$ cat src/rtl/pipe_pkg.sv
// Shared pipeline definitions: datapath width and the {valid, data} stage
// bundle. The core's decode/execute payload structs build on these.
package pipe_pkg;

    localparam int PIPE_W = 32;

    typedef struct packed {
        logic              valid;
        logic [PIPE_W-1:0] data;
    } stage_t;

endpackage

$ cat src/rtl/pipe_stage.sv
// One pipeline register: a valid bit plus payload. It loads when told to
// advance, clears its valid bit on flush and exposes its next valid state
// so the parent can keep a registered occupancy count.
module pipe_stage
    import pipe_pkg::*;
#(
    parameter int WIDTH = PIPE_W
) (
    input  logic             clk,
    input  logic             reset,
    input  logic             adv,
    input  logic             flush,
    input  logic             in_valid,
    input  logic [WIDTH-1:0] in_data,
    output logic             valid_nxt,
    output logic             out_valid,
    output logic [WIDTH-1:0] out_data
);

    logic             valid_d, valid_q;
    logic [WIDTH-1:0] data_d,  data_q;

    // Next state: take upstream on advance; payload loads only for a real entry.
    always_comb begin
        valid_d = valid_q;
        data_d  = data_q;
        if (adv) begin
            valid_d = in_valid;
            if (in_valid) begin
                data_d = in_data;
            end
        end
        if (flush) begin
            valid_d = 1'b0;
        end
    end

    // Stage register with asynchronous clear.
    always_ff @(posedge clk or posedge reset) begin
        if (reset) begin
            valid_q <= 1'b0;
            data_q  <= '0;
        end else begin
            valid_q <= valid_d;
            data_q  <= data_d;
        end
    end

    assign valid_nxt = valid_d;
    assign out_valid = valid_q;
    assign out_data  = data_q;

endmodule

$ cat src/rtl/pipe_stage_chain.sv
// DEPTH-stage valid/ready pipeline register chain with flush.
// ELASTIC=1 squeezes out bubbles (a stage moves when the one ahead is empty
// or moving); ELASTIC=0 stalls every stage together on output backpressure.
// out_ready reaches in_ready combinationally; in_valid never reaches out_valid.
module pipe_stage_chain
    import pipe_pkg::*;
#(
    parameter int WIDTH   = PIPE_W,
    parameter int DEPTH   = 2,
    parameter int ELASTIC = 1
) (
    input  logic                       clk,
    input  logic                       reset,
    input  logic                       flush,
    input  logic                       in_valid,
    output logic                       in_ready,
    input  logic [WIDTH-1:0]           in_data,
    output logic                       out_valid,
    input  logic                       out_ready,
    output logic [WIDTH-1:0]           out_data,
    output logic [$clog2(DEPTH+1)-1:0] occupancy
);

    localparam int OCC_W = $clog2(DEPTH+1);

    logic [DEPTH-1:0] v;
    logic [DEPTH-1:0] v_nxt;
    logic [DEPTH-1:0] adv;
    logic [WIDTH-1:0] stage_data [DEPTH];
    logic             in_acc;
    logic [OCC_W-1:0] occ_d, occ_q;

    // Advance chain: the last stage moves when empty or consumed; upstream
    // stages follow either the bubble-collapsing or the lock-step rule.
    always_comb begin
        adv            = '0;
        adv[DEPTH-1]   = !v[DEPTH-1] | out_ready;
        if (ELASTIC != 0) begin
            for (int i = DEPTH - 2; i >= 0; i--) begin
                adv[i] = !v[i] | adv[i+1];
            end
        end else begin
            for (int i = 0; i < DEPTH - 1; i++) begin
                adv[i] = adv[DEPTH-1];
            end
        end
    end

    // A flush cycle never accepts input.
    assign in_ready = adv[0] & !flush;
    assign in_acc   = in_valid & in_ready;

    for (genvar g = 0; g < DEPTH; g++) begin : g_stage
        if (g == 0) begin : g_head
            pipe_stage #(.WIDTH(WIDTH)) u_stage (
                .clk       (clk),
                .reset     (reset),
                .adv       (adv[g]),
                .flush     (flush),
                .in_valid  (in_acc),
                .in_data   (in_data),
                .valid_nxt (v_nxt[g]),
                .out_valid (v[g]),
                .out_data  (stage_data[g])
            );
        end else begin : g_body
            pipe_stage #(.WIDTH(WIDTH)) u_stage (
                .clk       (clk),
                .reset     (reset),
                .adv       (adv[g]),
                .flush     (flush),
                .in_valid  (v[g-1]),
                .in_data   (stage_data[g-1]),
                .valid_nxt (v_nxt[g]),
                .out_valid (v[g]),
                .out_data  (stage_data[g])
            );
        end
    end

    // Popcount of the next valid vector, so occupancy lines up with v.
    always_comb begin
        occ_d = '0;
        for (int i = 0; i < DEPTH; i++) begin
            occ_d = occ_d + OCC_W'(v_nxt[i]);
        end
    end

    // Occupancy register with asynchronous clear.
    always_ff @(posedge clk or posedge reset) begin
        if (reset) begin
            occ_q <= '0;
        end else begin
            occ_q <= occ_d;
        end
    end

    assign occupancy = occ_q;
    assign out_valid = v[DEPTH-1];
    assign out_data  = stage_data[DEPTH-1];

endmodule

$ cat config.mk
export PLATFORM = ihp-sg13g2
export DESIGN_NAME = pipe_stage_chain
export DESIGN_NICKNAME = d
export VERILOG_FILES = /design/src/rtl/pipe_pkg.sv /design/src/rtl/pipe_stage.sv /design/src/rtl/pipe_stage_chain.sv
export SDC_FILE = /design/constraint.sdc
export NUM_CORES = 1
export LEC_CHECK = 0
export BUFFER_PORTS_ARGS = -buffer_cell sg13g2_buf_2
export CORE_AREA = 18 18 113 116
export CTS_CLUSTER_SIZE = 4
export DETAILED_ROUTE_END_ITERATION = 16
export DIE_AREA = 0 0 131 134
export PLACE_DENSITY = 0.84
export SLEW_MARGIN = 40
export SYNTH_ARGS = -nofsm -noshare
export SYNTH_HDL_FRONTEND = slang
export SYNTH_SLANG_ARGS = --single-unit
$ cat constraint.sdc
create_clock -name clk -period 3 [get_ports clk]
set_input_delay 0.6 -clock clk [delete_from_list [all_inputs] [get_ports clk]]
set_output_delay 0.6 -clock clk [all_outputs]
set_load 0.01 [all_outputs]
$ cat ihp-sg13g2_excerpts/config.mk
# Excerpt of ihp-sg13g2/config.mk
# The design's config.mk overrides what is set with ?=.
export DONT_USE_CELLS += \
sg13g2_lgcp_1 \
sg13g2_sighold \
sg13g2_slgcp_1 \
sg13g2_dfrbp_2
export CORE_MARGIN ?= 17.5
export PLACE_DENSITY ?= 0.65
export MIN_ROUTING_LAYER    ?= Metal2
export MAX_ROUTING_LAYER    ?= Metal5
$ cat ihp-sg13g2_excerpts/tech.lef
# Excerpt of ihp-sg13g2/lef/sg13g2_tech.lef
LAYER Metal1
  TYPE ROUTING ;
  DIRECTION HORIZONTAL ;
  PITCH 0.42 ;
  WIDTH 0.16 ;
END Metal1
LAYER Metal2
  TYPE ROUTING ;
  DIRECTION VERTICAL ;
  PITCH 0.48 ;
  WIDTH 0.20 ;
END Metal2
LAYER Metal3
  TYPE ROUTING ;
  DIRECTION HORIZONTAL ;
  PITCH 0.42 ;
  WIDTH 0.20 ;
END Metal3
LAYER Metal4
  TYPE ROUTING ;
  DIRECTION VERTICAL ;
  PITCH 0.48 ;
  WIDTH 0.20 ;
END Metal4
LAYER Metal5
  TYPE ROUTING ;
  DIRECTION HORIZONTAL ;
  PITCH 0.42 ;
  WIDTH 0.20 ;
END Metal5
# Excerpt of ihp-sg13g2/lef/sg13g2_stdcell.lef
SITE CoreSite
  CLASS CORE ;
  SIZE 0.48 BY 3.78 ;
END CoreSite
$ cat ihp-sg13g2_excerpts/setRC.tcl
# Excerpt of ihp-sg13g2/setRC.tcl
# Resistance in kohm and capacitance in pF, per um of wire. Final timing uses extracted values instead.
set_layer_rc -layer Metal2 -resistance 2.53519E-03 -capacitance 1.69121E-04
set_layer_rc -layer Metal3 -resistance 1.54329E-03 -capacitance 1.82832E-04
set_layer_rc -layer Metal4 -resistance 6.31424E-04 -capacitance 1.66454E-04
set_layer_rc -layer Metal5 -resistance 6.84051E-04 -capacitance 8.57431E-05
set_wire_rc -signal -resistance 2.07259E-03 -capacitance 1.73072E-04
set_wire_rc -clock -resistance 2.48603E-03 -capacitance 1.44812E-04
$ cat ihp-sg13g2_excerpts/cells.lib
/* Parts of the Liberty data used for synthesis and timing (excerpt, values as in the source).
   Cells: for some kinds of gate, the type with the most instances after synthesis (run 1). Some
   cells of the worst setup path after synthesis (run 1) are included. Delay tables are given for
   some arcs of that path. The other tables are samples, cut to their first index points. Other
   cells, attributes and tables are omitted. */
/* ihp-sg13g2/lib/sg13g2_stdcell_typ_1p20V_25C.lib */
library (sg13g2_stdcell_typ_1p20V_25C) {
  delay_model : table_lookup;
  capacitive_load_unit (1,pf);
  leakage_power_unit : "1pW";
  time_unit : "1ns";
  voltage_unit : "1V";
  nom_temperature : 25;
  nom_voltage : 1.2;
  operating_conditions (sg13g2_stdcell_typ_1p20V_25C) {
    process : 1;
    temperature : 25;
    voltage : 1.2;
  }
  lu_table_template (TIMING_DELAY_7x7ds1) {
    variable_1 : input_net_transition;
    variable_2 : total_output_net_capacitance;
  }
  power_lut_template (passive_POWER_7x1ds1) {
    variable_1 : input_transition_time;
  }
  cell (sg13g2_a21oi_1) {
    area : 9.072;
    cell_leakage_power : 114.477;
    pin (Y) {
      direction : "output";
      function : "!((A1*A2)+B1)";
    }
    pin (A1) {
      direction : "input";
      capacitance : 0.00301392;
      rise_capacitance : 0.00298592;
      fall_capacitance : 0.00304192;
    }
    pin (A2) {
      direction : "input";
      capacitance : 0.00304949;
      rise_capacitance : 0.00309582;
      fall_capacitance : 0.00300316;
    }
    pin (B1) {
      direction : "input";
      capacitance : 0.00287829;
      rise_capacitance : 0.0029488;
      fall_capacitance : 0.00280779;
    }
  }
  cell (sg13g2_buf_16) {
    area : 45.36;
    cell_leakage_power : 1385.39;
    pin (X) {
      direction : "output";
      function : "A";
    }
    pin (A) {
      direction : "input";
      capacitance : 0.0170499;
      rise_capacitance : 0.0173358;
      fall_capacitance : 0.016764;
    }
  }
  cell (sg13g2_dfrbpq_1) {
    area : 48.9888;
    cell_leakage_power : 510.516;
    pin (Q) {
      direction : "output";
      function : "IQ";
    }
    pin (CLK) {
      direction : "input";
      capacitance : 0.00276968;
      rise_capacitance : 0.00296935;
      fall_capacitance : 0.00253673;
      internal_power () {
        rise_power (passive_POWER_7x1ds1) {
          index_1 ("0.0186, 0.0966");
          values ( \
            "0.0110468, 0.0106605" \
          );
        }
      }
    }
    pin (D) {
      direction : "input";
      capacitance : 0.00141962;
      rise_capacitance : 0.00140953;
      fall_capacitance : 0.00142972;
    }
    pin (RESET_B) {
      direction : "input";
      capacitance : 0.00508666;
      rise_capacitance : 0.00509659;
      fall_capacitance : 0.00507838;
    }
    ff (IQ,IQN) {
      clear : "RESET_B'";
      clocked_on : "CLK";
      next_state : "D";
    }
  }
  cell (sg13g2_mux2_1) {
    area : 18.144;
    cell_leakage_power : 246.339;
    pin (X) {
      direction : "output";
      function : "(!S*A0)+(S*A1)";
    }
    pin (A0) {
      direction : "input";
      capacitance : 0.00278055;
      rise_capacitance : 0.00282301;
      fall_capacitance : 0.00273808;
    }
    pin (A1) {
      direction : "input";
      capacitance : 0.00288461;
      rise_capacitance : 0.0029269;
      fall_capacitance : 0.00284232;
    }
    pin (S) {
      direction : "input";
      capacitance : 0.00505031;
      rise_capacitance : 0.00509659;
      fall_capacitance : 0.00500403;
    }
  }
  cell (sg13g2_nand3b_1) {
    area : 12.7008;
    pin (Y) {
      direction : "output";
      function : "!(!A_N*B*C)";
      timing () {
        related_pin : "A_N";
        timing_sense : positive_unate;
        timing_type : combinational;
        cell_fall (TIMING_DELAY_7x7ds1) {
          index_1 ("0.0186, 0.0966, 0.174, 0.3294, 0.6408, 1.263, 2.5074");
          index_2 ("0.001, 0.0234, 0.039, 0.0648, 0.108, 0.18, 0.3");
          values ( \
            "0.0761481, 0.214057, 0.307378, 0.461502, 0.71923, 1.14883, 1.86472", \
            "0.107709, 0.245637, 0.339225, 0.493611, 0.751407, 1.18122, 1.89755", \
            "0.127132, 0.265134, 0.35891, 0.513288, 0.772956, 1.2013, 1.91731", \
            "0.155041, 0.292877, 0.386609, 0.541097, 0.799201, 1.22905, 1.94541", \
            "0.192686, 0.330485, 0.424028, 0.578499, 0.836764, 1.26663, 1.98261", \
            "0.239366, 0.381156, 0.473999, 0.627672, 0.88559, 1.31557, 2.03175", \
            "0.293573, 0.447047, 0.540555, 0.693723, 0.950757, 1.38022, 2.09688" \
          );
        }
      }
    }
    pin (A_N) {
      direction : "input";
      capacitance : 0.00222256;
      rise_capacitance : 0.00225252;
      fall_capacitance : 0.00219259;
    }
    pin (B) {
      direction : "input";
      capacitance : 0.00297309;
      rise_capacitance : 0.00307879;
      fall_capacitance : 0.00286738;
    }
    pin (C) {
      direction : "input";
      capacitance : 0.00298984;
      rise_capacitance : 0.00311115;
      fall_capacitance : 0.00286853;
    }
  }
  cell (sg13g2_nor2b_1) {
    area : 9.072;
    pin (Y) {
      direction : "output";
      function : "!(A+!B_N)";
      timing () {
        related_pin : "B_N";
        timing_sense : positive_unate;
        timing_type : combinational;
        cell_fall (TIMING_DELAY_7x7ds1) {
          index_1 ("0.0186, 0.0966, 0.174, 0.3294, 0.6408, 1.263, 2.5074");
          index_2 ("0.001, 0.0234, 0.039, 0.0648, 0.108, 0.18, 0.3");
          values ( \
            "0.0589287, 0.112919, 0.147915, 0.205441, 0.3015, 0.46138, 0.72774", \
            "0.0923238, 0.147495, 0.182569, 0.240117, 0.336242, 0.49602, 0.762228", \
            "0.113054, 0.169206, 0.204346, 0.261917, 0.358008, 0.517771, 0.78403", \
            "0.141796, 0.200574, 0.23575, 0.293502, 0.38953, 0.549345, 0.81555", \
            "0.180153, 0.243676, 0.279303, 0.336598, 0.432651, 0.592597, 0.858562", \
            "0.227179, 0.300972, 0.337455, 0.394904, 0.490573, 0.650177, 0.915576", \
            "0.280666, 0.371576, 0.412031, 0.471462, 0.567971, 0.728887, 0.994759" \
          );
        }
      }
    }
    pin (A) {
      direction : "input";
      capacitance : 0.00292348;
      rise_capacitance : 0.00299738;
      fall_capacitance : 0.00284958;
    }
    pin (B_N) {
      direction : "input";
      capacitance : 0.00226593;
      rise_capacitance : 0.00229613;
      fall_capacitance : 0.00223574;
    }
  }
}
# After elaboration in Yosys (flattened, before gate mapping)

Cells that the tools add are included.

Bits in registers: 68
Bits of input ports: 37
Output and inout port bits: 36
Word-level logic and storage cells: 19

Bitwise operators: 4
Mux-type cells: 4
Reduce and logical (&&, ||, !) cells: 5
Add/subtract/negate cells: 1

Operators by type and width:

| kind              | count |
|---|---|
| $mux W1           | 4 |
| $reduce_and A2 Y1 | 2 |
| $logic_not A1 Y1  | 3 |
| $add A1 B1 Y2     | 1 |
| $and A1 B1 Y1     | 2 |
| $or A1 B1 Y1      | 2 |

# Logic depth before layout (Yosys ltp)

Gate-level depths: netlist (run 1).

Depth after elaboration: 8
Mapped depth: 5
Depth with buffers taken out: 3

# Hierarchy

From an unflattened synthesis (run 1), not the netlist that was laid out.

Cell total of the unflattened synthesis: 154
Area total of the unflattened synthesis: 4791.8 um2

By module, submodules not included:

| module           | cells an instance | sequential area each (um2) | area each (um2) | times used |
|---|---|---|---|---|
| pipe_stage       | 72                | 1616.6                     | 2307.9          | 2 |
| pipe_stage_chain | 10                | 98.0                       | 176.0           | 1 |

# Least setup slack after synthesis (run 1)

Ideal clock, no wire load.

Kind: input port to output port
Start point: input port out_ready
End point: output port in_ready
Required time: 2.400 ns
Stages on the path: 2
Slack: 1.573 ns
Arrival: 0.827 ns
Buffers on the path: 0
Cell sequence: nand3b_1 nor2b_1

Word-level cells in the longest chain between the ends: 3

Ends and longest elaborated chain:

| element            | line                   | text |
|---|---|---|
| start: declaration | pipe_stage_chain.sv:19 | `input logic out_ready,` |
| $or A1 B1 Y1       | pipe_stage_chain.sv:37 | `adv[DEPTH-1] = !v[DEPTH-1] \| out_ready;` |
| $or A1 B1 Y1       | pipe_stage_chain.sv:40 | `adv[i] = !v[i] \| adv[i+1];` |
| $and A1 B1 Y1      | pipe_stage_chain.sv:50 | `assign in_ready = adv[0] & !flush;` |
| end: declaration   | pipe_stage_chain.sv:16 | `output logic in_ready,` |

No other way between the ends.

# Worst setup path in the final report (run 1)

Ends and elaborated chain as after synthesis.

# The excerpt's cells in the synthesized netlist (run 1)

Instances and area:

| library cell                 | count | area of all instances (um2) |
|---|---|---|
| dfrbpq_1                     | 68    | 3331.2 |
| mux2_1                       | 62    | 1124.9 |
| a21oi_1                      | 5     | 45.4 |
| buf_16                       | 3     | 136.1 |
| nor2b_1                      | 3     | 27.2 |
| nand3b_1                     | 2     | 25.4 |
| types not in the excerpt (8) | 14    | 166.9 |
| all cells                    | 157   | 4857.1 |

# Worst setup path after synthesis (run 1), arc by arc

Ideal clock, no wire load.

Kind: input port to output port
Input arrival: 0.6000 ns

Arc by arc:

| library cell | arc    | edges      | slew at the input (ns) | fanout | output load (pF) | cell delay (ns) | arrival at the output (ns) |
|---|---|---|---|---|---|---|---|
| nand3b_1     | A_N->Y | fall->fall | 0.0000                 | 3      | 0.0081           | 0.1124          | 0.7124 |
| nor2b_1      | B_N->Y | fall->fall | 0.0983                 | 1      | 0.0100           | 0.1150          | 0.8273 |

Arrival: 0.8273 ns
Required time: 2.4000 ns
Slack: 1.5727 ns

==> impl_results.md, run 1 <==
- Clock sinks: 68
- Max Transition Viols Final: 0
- Most used DFF post-synth: dfrbpq_1
- Synth top area cells: dfrbpq_1, mux2_1, buf_16, a21oi_1, buf_4
- Die ar.: 17600 µm²
- Req. time, crit path: 2.40 ns
- Synth top cells by count: dfrbpq_1, mux2_1, a21oi_1
- ANT cells: 0
- Most numerous cell in the Yosys netlist: dfrbpq_1
- RSZ-0062 raised after global routing: false
- Lkg Pwr: 236 nW
- CTS max path bufs: 2
- Internal Power: ~2.0 mW
- Core Rows: 25
- Sequential cell area fraction in the yosys report: roughly two thirds
- Final core occ: roughly 66%
- Arrival @ worst endpoint: around 0.99 ns
- Worst Reg-to-Reg Cells: 5
- DRC: 0
- H-tree Lvls: 4
- Crit path capture: in_ready
- Hold Violations, Final: 0
- Top Ports: 73
- Clock root cell: buf_4
- Critical path type: in -> out
- Tightest Hold Check Type: reg -> reg
- Final period util: 53.1%
- Leading area contributor after synthesis: dfrbpq_1
- TNS Setup: 0 ns
- Actual slew at the worst max-slew pin: 0.289 ns
- Synthesized cell area: between 4000 and 5000 µm²
- Sequential share of power: around 62%
- PortBufs: just over 70
- Via count: approximately 1500
- Routed wire per std cell: between 20 and 30 µm
- Netlist cell types: 14
- Post-synthesis compound-gate area fraction: less than 1%
- Critical R2R Capture: g_stage[0].g_head.u_stage.out_data[29]$_DFFE_PP0P_
- Yosys reg bits: just under 70
- VDD IR-drop max: ~0.0035 V
- First-pass GRT wire length: between 10000 and 15000 µm
- Initial Util: between 50 and 60%
- Post_cts resized: 0
- Layout cell share with drive strength beyond 1: approximately 34%
- Syn Nets: 194
- Max-cap violations: 0
- PwrDens: approximately 410 nW/µm²
- R2r startpoint: g_stage[0].g_head.u_stage.out_valid$_DFF_PP0_
- Outcome: complete, but fails checks
- Non-Filler Instances: 269
- Largest net degree at the start of global routing: 17
- Largest fanout on the critical path: 3
- CTS tree: done
- Die width: between 100 and 150 µm
- DR vias/cell: 5.49
- Placer Congestion: about 0.53
- Insertion delay to the later sink of the worst-skew pair: 0.32 ns
- Setup violations, final: 0
- DRT Pass-1 Iters: 4
- Reg clk slew, reported paths: around 0.03 ns
- Simple-Gate Fraction of Synth Area: slightly below 2%
- TAP cells: 0
- Post-synthesis mux area share: a little under a quarter
- Failing checks: fanout limit
- Detail Route Antenna Nets: 0
- Initial DRC count: slightly above 40
- Placed Instances: 240
- Synthesized instance count: roughly 160
- Total track usage: approximately 6%
- Clk pwr share: between 20% and 30%
- Sw Share: between 10% and 20%
- Hold buffers post-CTS: 0
- Flop2flop setup slack: 1.61 ns
- Core area: 8940 µm²
- Beginning of the critical path: out_ready
- FMAX: roughly 630 MHz
- Min cycle time layout: 1.59 ns
- Slew HR: around 88%
- Setup bufs post-CTS: 0
- Mean Syn Cell Area: 30.9 µm²
- Metal2 usage: between 10% and 20%
- Initial antenna violation count: 0
- Main combinational cell family by area after synthesis: multiplexers
- # nets final: between 200 and 300
- Cts bufs inserted: 17
- Vias in the first global route: between 1500 and 2000
- Share of the synthesized area in the top cell type: approximately two thirds
- Crit end category: output pin
- Global routing usage on Metal4: 0%
- XOR/XNOR Fraction of Synth Area: 0%
- Worst setup SP type: primary input
- HPWL Detailed: 5910 µm
- Metal3 Usage GRT: 9.47%
- Die Ht: 134 µm
- Gate power share: a little under an eighth
- P&R area growth vs syn: 21.4%
- Global routing's busiest layer: Metal2
- Layout Skew: roughly 0.003 ns
- Psw: 0.413 mW
- Pins over their fanout limit: 1
- Total global routing overflow: 0
- Final wirelength: 7550 µm
- Yosys warns: 1
[worst min-delay path by stage]
stage	start	to	slack, ns	depth (start not counted)
floorplan	g_stage[0].g_head.u_stage.out_data[0]$_DFFE_PP0P_	g_stage[0].g_head.u_stage.out_data[0]$_DFFE_PP0P_	0.30	1
finish	g_stage[0].g_head.u_stage.out_data[29]$_DFFE_PP0P_	g_stage[1].g_body.u_stage.out_data[29]$_DFFE_PP0P_	0.31	1
global placement	g_stage[0].g_head.u_stage.out_data[7]$_DFFE_PP0P_	g_stage[1].g_body.u_stage.out_data[7]$_DFFE_PP0P_	0.31	1
global route	g_stage[0].g_head.u_stage.out_data[29]$_DFFE_PP0P_	g_stage[1].g_body.u_stage.out_data[29]$_DFFE_PP0P_	0.32	1
CTS	g_stage[0].g_head.u_stage.out_data[29]$_DFFE_PP0P_	g_stage[1].g_body.u_stage.out_data[29]$_DFFE_PP0P_	0.32	1
detailed placement	g_stage[0].g_head.u_stage.out_data[23]$_DFFE_PP0P_	g_stage[1].g_body.u_stage.out_data[23]$_DFFE_PP0P_	0.31	1
[area by class of cell]
type | count | area, µm²
multi-input combinational | 79 | 1310
clock inverter | 12 | 65.3
fill | 404 | 3040
clock buffer | 17 | 392
timing repair buffer | 90 | 784
inverter | 3 | 16.3
sequential | 68 | 3330
[flip-flops by register name, indices dropped and copies added, names as in the netlist]
name	count
g_stage.g_head.u_stage.out_valid	1
g_stage.g_body.u_stage.out_data	32
g_stage.g_head.u_stage.out_data	32
occupancy	2
g_stage.g_body.u_stage.out_valid	1
[cells by family after synthesis]
logic type	Yosys count
DFF	68
muxes	64
and+or+nand+nor	10
buffers and inverters	10
AOI/OAI and AO/OA	5
[layout by cell type, fill, tap and decap left out]
cell type	n
buf_8	16
inv_1	15
or2_1	1
buf_4	1
mux2_1	62
nand3b_1	2
nand2_1	2
nand2b_1	1
nand2_2	1
mux2_2	2
dfrbpq_1	68
a21oi_1	5
buf_2	72
nor2b_1	3
buf_1	18
[through the flow]
stage               setup WS (ns)  hold WS (ns)  cell area [µm²]  power [mW]
finish                       1.41         0.315             5890        2.44
global route                 1.37         0.322             5890        2.53
CTS                          1.41         0.317             5890        2.46
detailed placement           1.17         0.305             5440        1.80
global placement             1.22         0.305             5440        1.79
floorplan                    1.00         0.299             4860        1.67
[power groups by stage]
stage,Sequential [mW],Combinational (mW),Clock (mW)
floorplan,1.53,0.138,0
global placement,1.52,0.272,0
detailed placement,1.52,0.281,0
CTS,1.51,0.282,0.672
global route,1.52,0.299,0.706
finish,1.51,0.275,0.660
[per-layer routing]
layer	up-vias	wire, µm
Metal5	-	0
Metal4	0	41
Metal3	10	3340
Metal2	647	4170
Metal1	819	-
[critical path, stage by stage]
cell,delay (ns)
buf_2,0.06
nand3b_1,0.14
nor2b_1,0.10
buf_2,0.08
No activity file was read; power rests on OpenSTA's default activity.
==> run 2, diff against run 1 <==
--- a/config.mk
+++ b/config.mk
@@ -6,11 +6,11 @@
 export NUM_CORES = 1
 export LEC_CHECK = 0
 export BUFFER_PORTS_ARGS = -buffer_cell sg13g2_buf_2
-export CORE_AREA = 18 18 113 116
+export CORE_AREA = 18 18 121 124
 export CTS_CLUSTER_SIZE = 4
 export DETAILED_ROUTE_END_ITERATION = 16
-export DIE_AREA = 0 0 131 134
-export PLACE_DENSITY = 0.84
+export DIE_AREA = 0 0 139 142
+export PLACE_DENSITY = 0.76
 export SLEW_MARGIN = 40
 export SYNTH_ARGS = -nofsm -noshare
 export SYNTH_HDL_FRONTEND = slang
==> constraint.sdc (replaced) <==
create_clock -name clk -period 1.4 [get_ports clk]
set_input_delay 0.28 -clock clk [delete_from_list [all_inputs] [get_ports clk]]
set_output_delay 0.28 -clock clk [all_outputs]
set_load 0.01 [all_outputs]
==> impl_results.md, run 2 (synthesized netlist as in run 1, its figures left out) <==
- Outcome: complete, but fails checks
- CP cell instances: nand3b_1, nor2b_1, buf_2
- Core area: between 10000 and 15000 µm²
- Critical path type: reg -> out
- Slowest CP cell: dfrbpq_1
- Cts bufs inserted: 17
- Hold path start: flush
- Setup bufs post-CTS: 0
- Final period util: 84.9%
- TNS Setup: 0 ns
- Slew HR: 90.9%
- Actual slew at the worst max-slew pin: roughly 0.23 ns
- Worst setup SP type: register
- RSZ-0062 raised after global routing: false
- Multi-input gate area: approximately 1300 µm²
- Via count: 1499
- Die Ht: 142 µm
- VDD IR-drop max: slightly above 0.007 V
- Die ar.: between 15000 and 20000 µm²
- PortBufs: slightly above 70
- Fillers: a little over 500
- Storage cell area: between 3000 and 4000 µm²
- DRT Pass-1 Iters: 4
- Post-route cell area: ~6000 µm²
- DRC: 0
- Most frequent cells in the layout: buf_2, dfrbpq_1, mux2_1
- CTS max path bufs: 2
- Tightest Hold Check Type: in -> reg
- Post-Place Worst Slack: ~0.20 ns
- Hold buffers post-CTS: 0
- Arrival @ worst endpoint: approximately 0.91 ns
- Largest net degree at the start of global routing: 17
- Placer Congestion: approximately 0.53
- Max-cap violations: 0
- Top Ports: between 70 and 80
- Setup violations, final: 0
- Final wirelength: between 7000 and 8000 µm
- R2r startpoint: g_stage[0].g_head.u_stage.out_valid$_DFF_PP0_
- Layout cell share with drive strength beyond 1: 36.1%
- First-pass GRT wire length: ~12000 µm
- Failing checks: fanout limit
- Final core occ: between 50% and 60%
- Initial antenna violation count: 0
- # nets final: 304
- Total track usage: 5.83%
- DR vias/cell: ~5.4
- Hold Violations, Final: 0
- Initial Util: between 40% and 50%
- Insertion delay to the later sink of the worst-skew pair: 0.33 ns
- Largest fanout on the critical path: 5
- PwrDens: ~900 nW/µm²
- CP peak stage delay: 0.23 ns
- Post_cts resized: 0
- Core Rows: 27
- Layout Skew: roughly 0.0023 ns
- Flop2flop setup slack: 0.31 ns
- Clock sinks: 68
- Crit end category: output pin
- H-tree Lvls: 4
- Critical R2R Capture: g_stage[0].g_head.u_stage.out_data[24]$_DFFE_PP0P_
- Vias in the first global route: 1752
- Beginning of the critical path: g_stage[0].g_head.u_stage.out_valid$_DFF_PP0_
- Total global routing overflow: 0
- P&R area growth vs syn: 23.3%
- Reg clk slew, reported paths: ~0.030 ns
- Lkg Pwr: 329 nW
- WHS Endpoint: g_stage[1].g_body.u_stage.out_valid$_DFF_PP0_
- HPWL Detailed: 6030 µm
- Setup ws final: 0.211 ns
- Routed wire per std cell: roughly 28 µm
- Min cycle time layout: 1.19 ns
- Post-place instance area: 5530 µm²
- Most common cell after layout, fill and taps aside: buf_2
- TAP cells: 0
- Worst Reg-to-Reg Cells: 5
- ANT cells: 0
- Worst hold path cell count: 2
- Req. time, crit path: approximately 1.1 ns
- Max Transition Viols Final: 0
- FMAX: between 800 and 900 MHz
- Initial DRC count: 67
- CTS tree: done
- Clock root cell: buf_4
- Die width: 139 µm
- Pins over their fanout limit: 1
- Detail Route Antenna Nets: 0
==> run 2: changes by cell type in the layout (fill, tap and decap cells not counted), sizes merged <==
cell / before / now
buf: 107 / 115
==> run 2: cell type report <==
cell class                      instances  area share [%]
Multi-Input combinational cell         79            21.8
Sequential cell                        68            55.6
Inverter                                3           0.303
Timing Repair Buffer                   98            14.6
Clock buffer                           17            6.55
Clock inverter                         12            1.09
==> run 2: report_power, final <==
part | total [mW] | switching [mW] | internal [mW]
clock network | 1.41 | 0.528 | 0.886
registers | 3.23 | 0.131 | 3.10
logic | 0.595 | 0.225 | 0.371
==> run 2: critical path: cells and delay by family (launching register included) <==
| family | cells | cell delay [ns] |
|---|---|---|
| buffers and inverters | 1 | 0.09 |
| flip-flops | 1 | 0.23 |
| AND/OR/NAND/NOR | 2 | 0.26 |
==> run 2: how the worst max path moves through the flow <==
stage                                                               endpoint  slack, ns  cells after the start
after floorplan            g_stage[0].g_head.u_stage.out_data[0]$_DFFE_PP0P_       0.32                      1
after global placement    g_stage[0].g_head.u_stage.out_data[26]$_DFFE_PP0P_       0.23                      6
after detailed placement  g_stage[0].g_head.u_stage.out_data[21]$_DFFE_PP0P_       0.20                      6
after CTS                                                           in_ready       0.21                      3
after global routing                                                in_ready       0.15                      3
final                                                               in_ready       0.21                      3
==> run 2: through the flow <==
stage               cells  hold slack [ns]  power, mW
floorplan             157            0.299       3.56
global placement      248            0.307       3.85
detailed placement    248            0.306       3.87
CTS                   277           0.0898       5.29
global route          277           0.0886       5.45
finish                277           0.0993       5.24
==> run 2: per-layer routing <==
layer	vias to the layer above	wire [µm]	track usage, %
Metal1	835	-	-
Metal2	650	4180	15.0
Metal3	14	3490	9.16
Metal4	0	63	0
Metal5	-	0	0
==> run 3, diff against run 2 <==
--- a/config.mk
+++ b/config.mk
@@ -6,11 +6,11 @@
 export NUM_CORES = 1
 export LEC_CHECK = 0
 export BUFFER_PORTS_ARGS = -buffer_cell sg13g2_buf_2
-export CORE_AREA = 18 18 121 124
+export CORE_AREA = 18 18 116 119
 export CTS_CLUSTER_SIZE = 4
 export DETAILED_ROUTE_END_ITERATION = 16
-export DIE_AREA = 0 0 139 142
-export PLACE_DENSITY = 0.76
+export DIE_AREA = 0 0 134 137
+export PLACE_DENSITY = 0.79
 export SLEW_MARGIN = 40
 export SYNTH_ARGS = -nofsm -noshare
 export SYNTH_HDL_FRONTEND = slang
==> constraint.sdc (replaced) <==
create_clock -name clk -period 1.1 [get_ports clk]
set_input_delay 0.22 -clock clk [delete_from_list [all_inputs] [get_ports clk]]
set_output_delay 0.22 -clock clk [all_outputs]
set_load 0.01 [all_outputs]
==> impl_results.md, run 3 (synthesized netlist as in run 1, its figures left out) <==
- Outcome: complete, but fails checks
- Failing checks: fanout limit
- H-tree Lvls: 4
- Min cycle time layout: 1.07 ns
- Worst setup SP type: register
- Routed wire per std cell: approximately 27 µm
- Layout Skew: about 0.0020 ns
- Actual slew at the worst max-slew pin: 0.198 ns
- Critical path type: reg -> out
- Placed Instances: 252
- Setup violations, final: 0
- Placer Congestion: about 0.54
- First-pass GRT wire length: roughly 12000 µm
- ANT cells: 0
- Core area: 9580 µm²
- Most common cell after layout, fill and taps aside: buf_2
- Slew HR: just over 90%
- Lkg Pwr: ~270 nW
- Req. time, crit path: between 0.8 and 0.9 ns
- Most frequent cells in the layout: buf_2, dfrbpq_1, mux2_1
- Detail Route Antenna Nets: 0
- DRT Pass-1 Iters: 4
- Largest net degree at the start of global routing: 17
- CP delay by family, top: flip-flops
- Gate power share: a little under an eighth
- Total track usage: between 6 and 7%
- Final wirelength: between 7000 and 8000 µm
- Hold buffers post-CTS: 0
- # nets final: ~320
- Total global routing overflow: 0
- Worst Path Buf+Inv: 2
- Initial Util: around half
- Vias in the first global route: roughly 1800
- Sw Share: between 10% and 20%
- Clk pwr share: between 20% and 30%
- DR vias/cell: around 5.4
- Cts bufs inserted: 17
- Arrival @ worst endpoint: 0.85 ns
- Die width: roughly 130 µm
- Fillers: 430
- Pins over their fanout limit: 1
- CTS max path bufs: 2
- Crit end category: output pin
- Top Ports: 73
- Min Hold Slack: between 0.04 and 0.05 ns
- Sequential share of power: ~60%
- CTS tree: done
- DRC: 0
- FMAX: around 930 MHz
- Core Rows: 26
- Initial DRC count: between 60 and 70
- TNS Setup: 0 ns
- Psw: 1.13 mW
- Internal Power: about 5.6 mW
- Slowest CP cell: dfrbpq_2
- Insertion delay to the later sink of the worst-skew pair: between 0.3 and 0.4 ns
- HPWL Detailed: between 5000 and 6000 µm
- CP peak stage delay: 0.19 ns
- Reg clk slew, reported paths: 0.03 ns
- Layout cell share with drive strength beyond 1: about 38%
- VDD IR-drop max: around 0.0080 V
- Via count: 1562
- Final period util: between 90% and 100%
- TAP cells: 0
- PwrDens: around 1100 nW/µm²
- Die ar.: around 18000 µm²
- Max-cap violations: 0
- P&R area growth vs syn: 27.3%
- Largest fanout on the critical path: 2
- Max Transition Viols Final: 0
- Non-Filler Instances: about 290
- Clock sinks: just under 70
- Clock root cell: buf_4
- Tightest Hold Check Type: in -> reg
- PortBufs: 72
- Die Ht: 137 µm
- Initial antenna violation count: 0
- RSZ-0062 raised after global routing: true
- Hold Violations, Final: 0
- CP cell instances: nand3b_1, buf_1, nor2b_1, buf_2
## run 3: cell count changes in the layout (fill, tap and decap cells not counted), sizes merged
cell and delta:
buf +11
## run 3: layout make-up
| class | instances | area [µm²] | area share, % |
|---|---|---|---|
| Sequential cell | 68 | 3330 | 53.9 |
| Clock buffer | 17 | 392 | 6.34 |
| Multi-Input combinational cell | 79 | 1310 | 21.1 |
| Inverter | 3 | 18.1 | 0.294 |
| Clock inverter | 12 | 65.3 | 1.06 |
| Timing Repair Buffer | 109 | 1070 | 17.2 |
## run 3: path summary, 6_finish.rpt
path,cells after the start,slack [ns],endpoint,from
min in group asynchronous,2,0.15,g_stage[1].g_body.u_stage.out_data[17]$_DFFE_PP0P_,reset
hold reg to reg,1,0.31,g_stage[0].g_head.u_stage.out_data[10]$_DFFE_PP0P_,g_stage[0].g_head.u_stage.out_data[10]$_DFFE_PP0P_
setup / recovery,4,0.03,in_ready,g_stage[1].g_body.u_stage.out_valid$_DFF_PP0_
hold / removal,2,0.05,g_stage[1].g_body.u_stage.out_valid$_DFF_PP0_,flush
setup reg to reg,8,0.08,g_stage[0].g_head.u_stage.out_data[19]$_DFFE_PP0P_,g_stage[1].g_body.u_stage.out_valid$_DFF_PP0_
max in group asynchronous,4,0.60,g_stage[0].g_head.u_stage.out_data[6]$_DFFE_PP0P_,reset
## run 3: through the flow
step	total power [mW]	utilization, %	worst slack [ns]	instance area, µm²
6_report	6.70	64.6	0.0290	6180
2_1_floorplan	4.53	-	0.0827	4860
4_1_cts	6.76	64.1	0.00668	6140
5_1_grt	6.97	64.6	-0.0563	6180
3_3_place_gp	4.91	58.9	0.0488	5640
3_5_place_dp	4.93	58.9	0.0325	5640
## run 3: repair_timing
item,in CTS,in global routing
setup buffers,5,2
endpoints found under the setup margin,1,25
resized for setup,2,1
pin swaps,1,1
## run 3: power groups by stage
stage	logic (mW)	clock network (mW)	registers (mW)
after CTS	0.804	1.84	4.11
after floorplan	0.376	0	4.16
after global placement	0.778	0	4.14
final	0.795	1.80	4.10
after global routing	0.866	1.96	4.15
after detailed placement	0.794	0	4.14
## run 3: layer usage
layer | part of all wire (%) | track usage, % | vias up | wire length (µm)
Metal5 | 0 | 0 | - | 0
Metal4 | 0.83 | 0 | 0 | 65
Metal3 | 45 | 10.1 | 11 | 3540
Metal2 | 54 | 15.3 | 686 | 4180
Metal1 | - | - | 865 | -
